[src/rtl/pipe_issue_ctrl.sv]
// rtl/pipe_issue_ctrl.sv - RAW-hazard issue controller with run/halt and flush; stats counters under `ISSUE_STATS_EN
module pipe_issue_ctrl #(
    parameter int HAZARD_DEPTH = 2,
    parameter int STAT_W       = 16
) (
    input  logic              clk,
    input  logic              rst,
    input  logic [31:0]       instr_in,
    input  logic              instr_valid,
    output logic              instr_ready,
    input  logic              run_en,
    input  logic              flush_req,
    output logic [31:0]       issue_instr,
    output logic              busy,
    output logic              drained,
    output logic [STAT_W-1:0] stall_cnt,
    output logic [STAT_W-1:0] issue_cnt
);

    localparam int CNT_W = $clog2(HAZARD_DEPTH + 1) + 1;

    typedef enum logic {
        ST_RUN,
        ST_FLUSH
    } state_t;

    state_t           r_state;
    state_t           w_state_nxt;
    logic [CNT_W-1:0] r_flush_cnt;
    logic [CNT_W-1:0] w_flush_cnt_nxt;
    logic [31:0]      r_hist [HAZARD_DEPTH];
    logic [31:0]      w_issue_nxt;
    logic             w_hazard;
    logic             w_ready;
    logic             w_fire;
    logic             w_busy;
    logic             w_drained;

    // r_hist[0] is the word currently on issue_instr; older words follow.
    always_comb begin
        w_hazard = 1'b0;
        for (int i = 0; i < HAZARD_DEPTH; i++) begin
            if ((r_hist[i] != 32'h0) &&
                ((r_hist[i][25:21] == instr_in[20:16]) ||
                 (!instr_in[29] && (r_hist[i][25:21] == instr_in[15:11])))) begin
                w_hazard = 1'b1;
            end
        end
        w_hazard = w_hazard & instr_valid;
    end

    always_ff @(posedge clk or posedge rst) begin
        if (rst) begin
            r_state     <= ST_RUN;
            r_flush_cnt <= '0;
        end else begin
            r_state     <= w_state_nxt;
            r_flush_cnt <= w_flush_cnt_nxt;
        end
    end

    always_comb begin
        w_state_nxt     = r_state;
        w_flush_cnt_nxt = r_flush_cnt;
        w_ready         = 1'b0;
        w_busy          = 1'b0;
        w_drained       = 1'b0;
        case (r_state)
            ST_RUN: begin
                w_ready = run_en & ~w_hazard & ~flush_req;
                if (flush_req) begin
                    w_state_nxt     = ST_FLUSH;
                    w_flush_cnt_nxt = CNT_W'(HAZARD_DEPTH);
                end
            end
            ST_FLUSH: begin
                w_busy = 1'b1;
                // A new request restarts the drain, so completion is not signalled.
                if (flush_req) begin
                    w_flush_cnt_nxt = CNT_W'(HAZARD_DEPTH);
                end else if (r_flush_cnt == '0) begin
                    w_drained   = 1'b1;
                    w_state_nxt = ST_RUN;
                end else begin
                    w_flush_cnt_nxt = r_flush_cnt - 1'b1;
                end
            end
            default: w_state_nxt = ST_RUN;
        endcase
    end

    assign instr_ready = w_ready & ~rst;
    assign w_fire      = instr_valid & instr_ready;
    assign w_issue_nxt = w_fire ? instr_in : 32'h0;
    assign issue_instr = r_hist[0];
    assign busy        = w_busy;
    assign drained     = w_drained;

    always_ff @(posedge clk or posedge rst) begin
        if (rst) begin
            for (int i = 0; i < HAZARD_DEPTH; i++) begin
                r_hist[i] <= 32'h0;
            end
        end else begin
            r_hist[0] <= w_issue_nxt;
            for (int i = 1; i < HAZARD_DEPTH; i++) begin
                r_hist[i] <= r_hist[i-1];
            end
        end
    end

`ifdef ISSUE_STATS_EN
    logic [STAT_W-1:0] r_stall_cnt;
    logic [STAT_W-1:0] r_issue_cnt;

    always_ff @(posedge clk or posedge rst) begin
        if (rst) begin
            r_stall_cnt <= '0;
            r_issue_cnt <= '0;
        end else begin
            if ((r_state == ST_RUN) && instr_valid && run_en && w_hazard && !(&r_stall_cnt)) begin
                r_stall_cnt <= r_stall_cnt + STAT_W'(1);
            end
            if (w_fire && !(&r_issue_cnt)) begin
                r_issue_cnt <= r_issue_cnt + STAT_W'(1);
            end
        end
    end

    assign stall_cnt = r_stall_cnt;
    assign issue_cnt = r_issue_cnt;
`else
    assign stall_cnt = '0;
    assign issue_cnt = '0;
`endif

endmodule

[config.mk]
export PLATFORM = asap7
export DESIGN_NAME = pipe_issue_ctrl
export DESIGN_NICKNAME = d
export VERILOG_FILES = /design/src/rtl/pipe_issue_ctrl.sv
export SDC_FILE = /design/constraint.sdc
export NUM_CORES = 1
export LEC_CHECK = 0
export BUFFER_PORTS_ARGS = -buffer_cell BUFx3_ASAP7_75t_R
export CORE_MARGIN = 0.75
export CORE_UTILIZATION = 55
export CORNER = BC
export CTS_BUF_LIST = BUFx2_ASAP7_75t_R
export CTS_CLUSTER_SIZE = 25
export DETAILED_ROUTE_END_ITERATION = 8
export HOLD_SLACK_MARGIN = 10.0
export MAX_ROUTING_LAYER = M5
export PLACE_DENSITY = 0.95
export SETUP_SLACK_MARGIN = 50.0
export SLEW_MARGIN = 5
export SYNTH_ARGS = -nofsm -noshare
export SYNTH_HDL_FRONTEND = slang
export SYNTH_SLANG_ARGS = --single-unit
[constraint.sdc]
# times in ps, capacitances in fF
create_clock -name clk -period 460 [get_ports clk]
set_clock_uncertainty 5 [all_clocks]
set_input_delay 92 -clock clk [delete_from_list [all_inputs] [get_ports clk]]
set_output_delay 92 -clock clk [all_outputs]
set_load 2 [all_outputs]
==> metrics.md <==
| Metric | Value |
|---|---|
| Site Rows | `32` |
| Post-CTS Repair Setup Buffers | `0` |
| # clock sinks | `68` |
| Seq/Total Area, Yosys | `59.0%` |
| Crit path buffers/inverters | `2` |
| Share of layout cells above drive strength 1 | `36.7%` |
| DR vias | `2,472` |
| Iteration-0 DRC Markers | `34` |
| #FFs+latches synth | `68` |
| Psw | `0.000106 W` |
| CP most frequent cell | `BUFx3` |
| CTS root buf | `BUFx2` |
| Global-route usage over all layers | `10.5%` |
| Crit Path Max Fanout | `3` |
| Share of power burned in registers | `44.9%` |
| Cells after synthesis | `278` |
| Overall routed net length | `683 um` |
| PD cells | `5720 mW/mm2` |
| Synth warn | `1` |
| H-tree depth | `3` |
| Area Overhead vs Synth | `19.5%` |
| Clock network fraction of total power | `36.0%` |
| Peak VDD IR | `1.68 mV` |
| GRT overflow | `0` |
| DIE AREA | `108 um2` |
| DP Area | `51.1 um2` |
| MaxCap Viol Count | `0` |
| GRT M2 Usage | `15.4%` |
| DR WL M3 | `332 um` |
| Top cells by count, synth | `68 x DFFASRHQNx1, 65 x BUFx2, 38 x INVx1` |
| First drt pass iteration count | `4` |
| Routability cong. | `0.552` |
| M4 WL | `74 um` |
| Worst Path Class, Setup | `in -> out` |
| Worst Path Required | `363 ps` |
| Fmax | `3190 MHz` |
| Reg2reg start | `issue_instr[22]` |
| Mapped Area | `43.7 um2` |
| Ports | `104` |
| Post_cts resized | `0` |
| Post-CTS Hold Buffers | `0` |
| Total negative slack | `0 ps` |
| Ys async rst share | `100%` |
| Mean Syn Cell Area | `0.157 um2` |
| RSZ-0062 raised after global routing | `false` |
| IO buf count | `71` |
| NumNets Final | `428` |
| M4 Use GR | `3.59%` |
| Worst Reg-to-Reg Cells | `6` |
| Status | `complete, no violations` |
| Slew Limit Fails | `0` |
| Critical path depth | `7` |
| Fillers | `400` |
| Top cell type by total area after synthesis | `DFFASRHQNx1` |
| Initial Util | `57.1%` |
| Remaining routing DRC violations | `0` |
| Grt M3 use | `16.0%` |
| Die height | `10.4 um` |
| Commonest register cell after synthesis | `DFFASRHQNx1` |
| Final Hold Viols | `0` |
| CP startpoint | `instr_in[17]` |
| Post-synth top area share | `59.0%` |
| Hold Path Class | `reg -> reg` |
| Largest stage delay, worst path | `31 ps` |
| Internal Power | `0.000192 W` |
| Antenna diodes | `0` |
| Gate power share | `19.1%` |
| Area contributors post-synth | `DFFASRHQNx1 59%, BUFx2 11%, XOR2x2 6.6%` |
| Count of final setup violators | `0` |
| Final instance area | `52.2 um2` |
| Final period util | `68.2%` |
| Hold path depth | `1` |
| Startpoint Class | `input port` |
| Leakage power | `24.3 nW` |
| Clock latency on the worst-skew pair | `44 ps` |
| Top cell family by delay on the critical path | `compound AO/OA/AOI/OAI gates` |
| Slew HR | `32.4%` |
| Largest net degree at the start of global routing | `69` |
| Worst-case clock buffer depth | `2` |
| CTS tree | `built` |
| Hold path startpoint | `issue_instr[12]` |
| Worst slew pin tran | `216 ps` |
| Core Box Area | `76.5 um2` |
| Wire per inst | `1.49 um` |
| CP max-delay cell | `AND5x1` |
| Hpwl dp | `565 um` |
| Die Wd | `10.4 um` |
| Number of distinct library cells after synthesis | `25` |
| Num CTS Buffers | `9` |
| WP data arrival | `217 ps` |
| DR vias/cell | `5.39` |
| Clock transition at path regs | `22 ps` |
| Post-route antenna net violation count | `0` |
| First-pass GRT wire length | `1090 um` |
| Sw Ratio | `35.5%` |
| Most common cell in the netlist | `DFFASRHQNx1` |
| Min Clock Period, post-route | `314 ps` |
| Top Usage Layer GRT | `M3` |
| Cells along the critical path | `BUFx3, XOR2x2, AND5x1, AO21x1, AO22x1, AOI21x1, BUFx3` |
| Crit. End Element | `primary output` |
| DRT M2 WL | `224 um` |
| Hold_ws | `28.9 ps` |
| Number of global-route vias before repair | `2,483` |
## power groups by stage
stage / sequential [W] / combinational, W / clock [W]
CTS: 0.000134 / 0.0000567 / 0.000109
floorplan: 0.000138 / 0.0000465 / 0
global placement: 0.000138 / 0.0000559 / 0
global route: 0.000134 / 0.0000600 / 0.000116
finish: 0.000134 / 0.0000570 / 0.000108
detailed placement: 0.000138 / 0.0000566 / 0
## stage by stage
| step | cells | setup WS [ps] | utilization (%) | power (W) |
|---|---|---|---|---|
| 6_report | 459 | 146 | 68.2 | 0.000299 |
| 5_1_grt | 459 | 140 | 68.2 | 0.000310 |
| 4_1_cts | 459 | 146 | 68.2 | 0.000300 |
| 3_5_place_dp | 444 | 147 | 66.8 | 0.000195 |
| 3_3_place_gp | 444 | 149 | 66.8 | 0.000194 |
| 2_1_floorplan | 376 | 179 | - | 0.000184 |
## sequential cells by signal, indices dropped and copies added (netlist names)
register and flops:
r_hist 32, r_flush_cnt 3, issue_instr 32, r_state 1
## area by class of cell
cell class | count | area, um2 | area share (%)
clock buffers | 12 | 0.875 | 1.68
clock inverters | 3 | 0.190 | 0.363
inverters | 39 | 1.74 | 3.32
multi-input cells | 101 | 11.1 | 21.3
flip-flops and latches | 68 | 25.8 | 49.4
well taps | 64 | 1.87 | 3.57
tie cells | 100 | 4.37 | 8.38
repair buffers | 72 | 6.30 | 12.1
## metal layers
metal | share of wire [%] | vias to the layer above
M5 | 7.6 | 0
M2 | 33 | 1301
M7 | 0 | -
M1 | - | 918
M6 | 0 | 0
M4 | 11 | 62
M3 | 49 | 191
## final timing paths
path	end	slack, ps
max	instr_ready	146
min	r_hist[12]	29
max reg2reg	issue_instr[9]	241
min reg2reg	r_hist[12]	29
max in group asynchronous	issue_instr[22]	319
min in group asynchronous	r_flush_cnt[1]	84
## cells in the final DEF, fill, tap and decap left out, types with 2 or more instances in the layout
cell type    count
AND5x1           2
BUFx3           72
AOI21x1          3
INVx1           37
OR3x1            2
OR4x1            3
BUFx2           12
INVx2            4
DFFASRHQNx1     68
AND2x2          32
AND4x1          17
NAND2x1          9
NOR2x1           3
XOR2x2          18
TIEHIx1         68
TIELOx1         32
AO21x1           2
XNOR2x2          2
AND4x2           2
## logic make-up (layout without fill, tap and decap cells)
group                  count (synthesis)  in the layout  share of synthesized area, %
AND/OR/NAND/NOR                       73             73                          15.7
XOR/XNOR                              20             20                          7.34
flip-flops                            68             68                          59.0
buffers and inverters                107            126                          15.4
other                                  2            100                         0.200
AO/OA/AOI/OAI                          8              8                          2.37
Note: power is estimated with default switching activity, not from simulation.
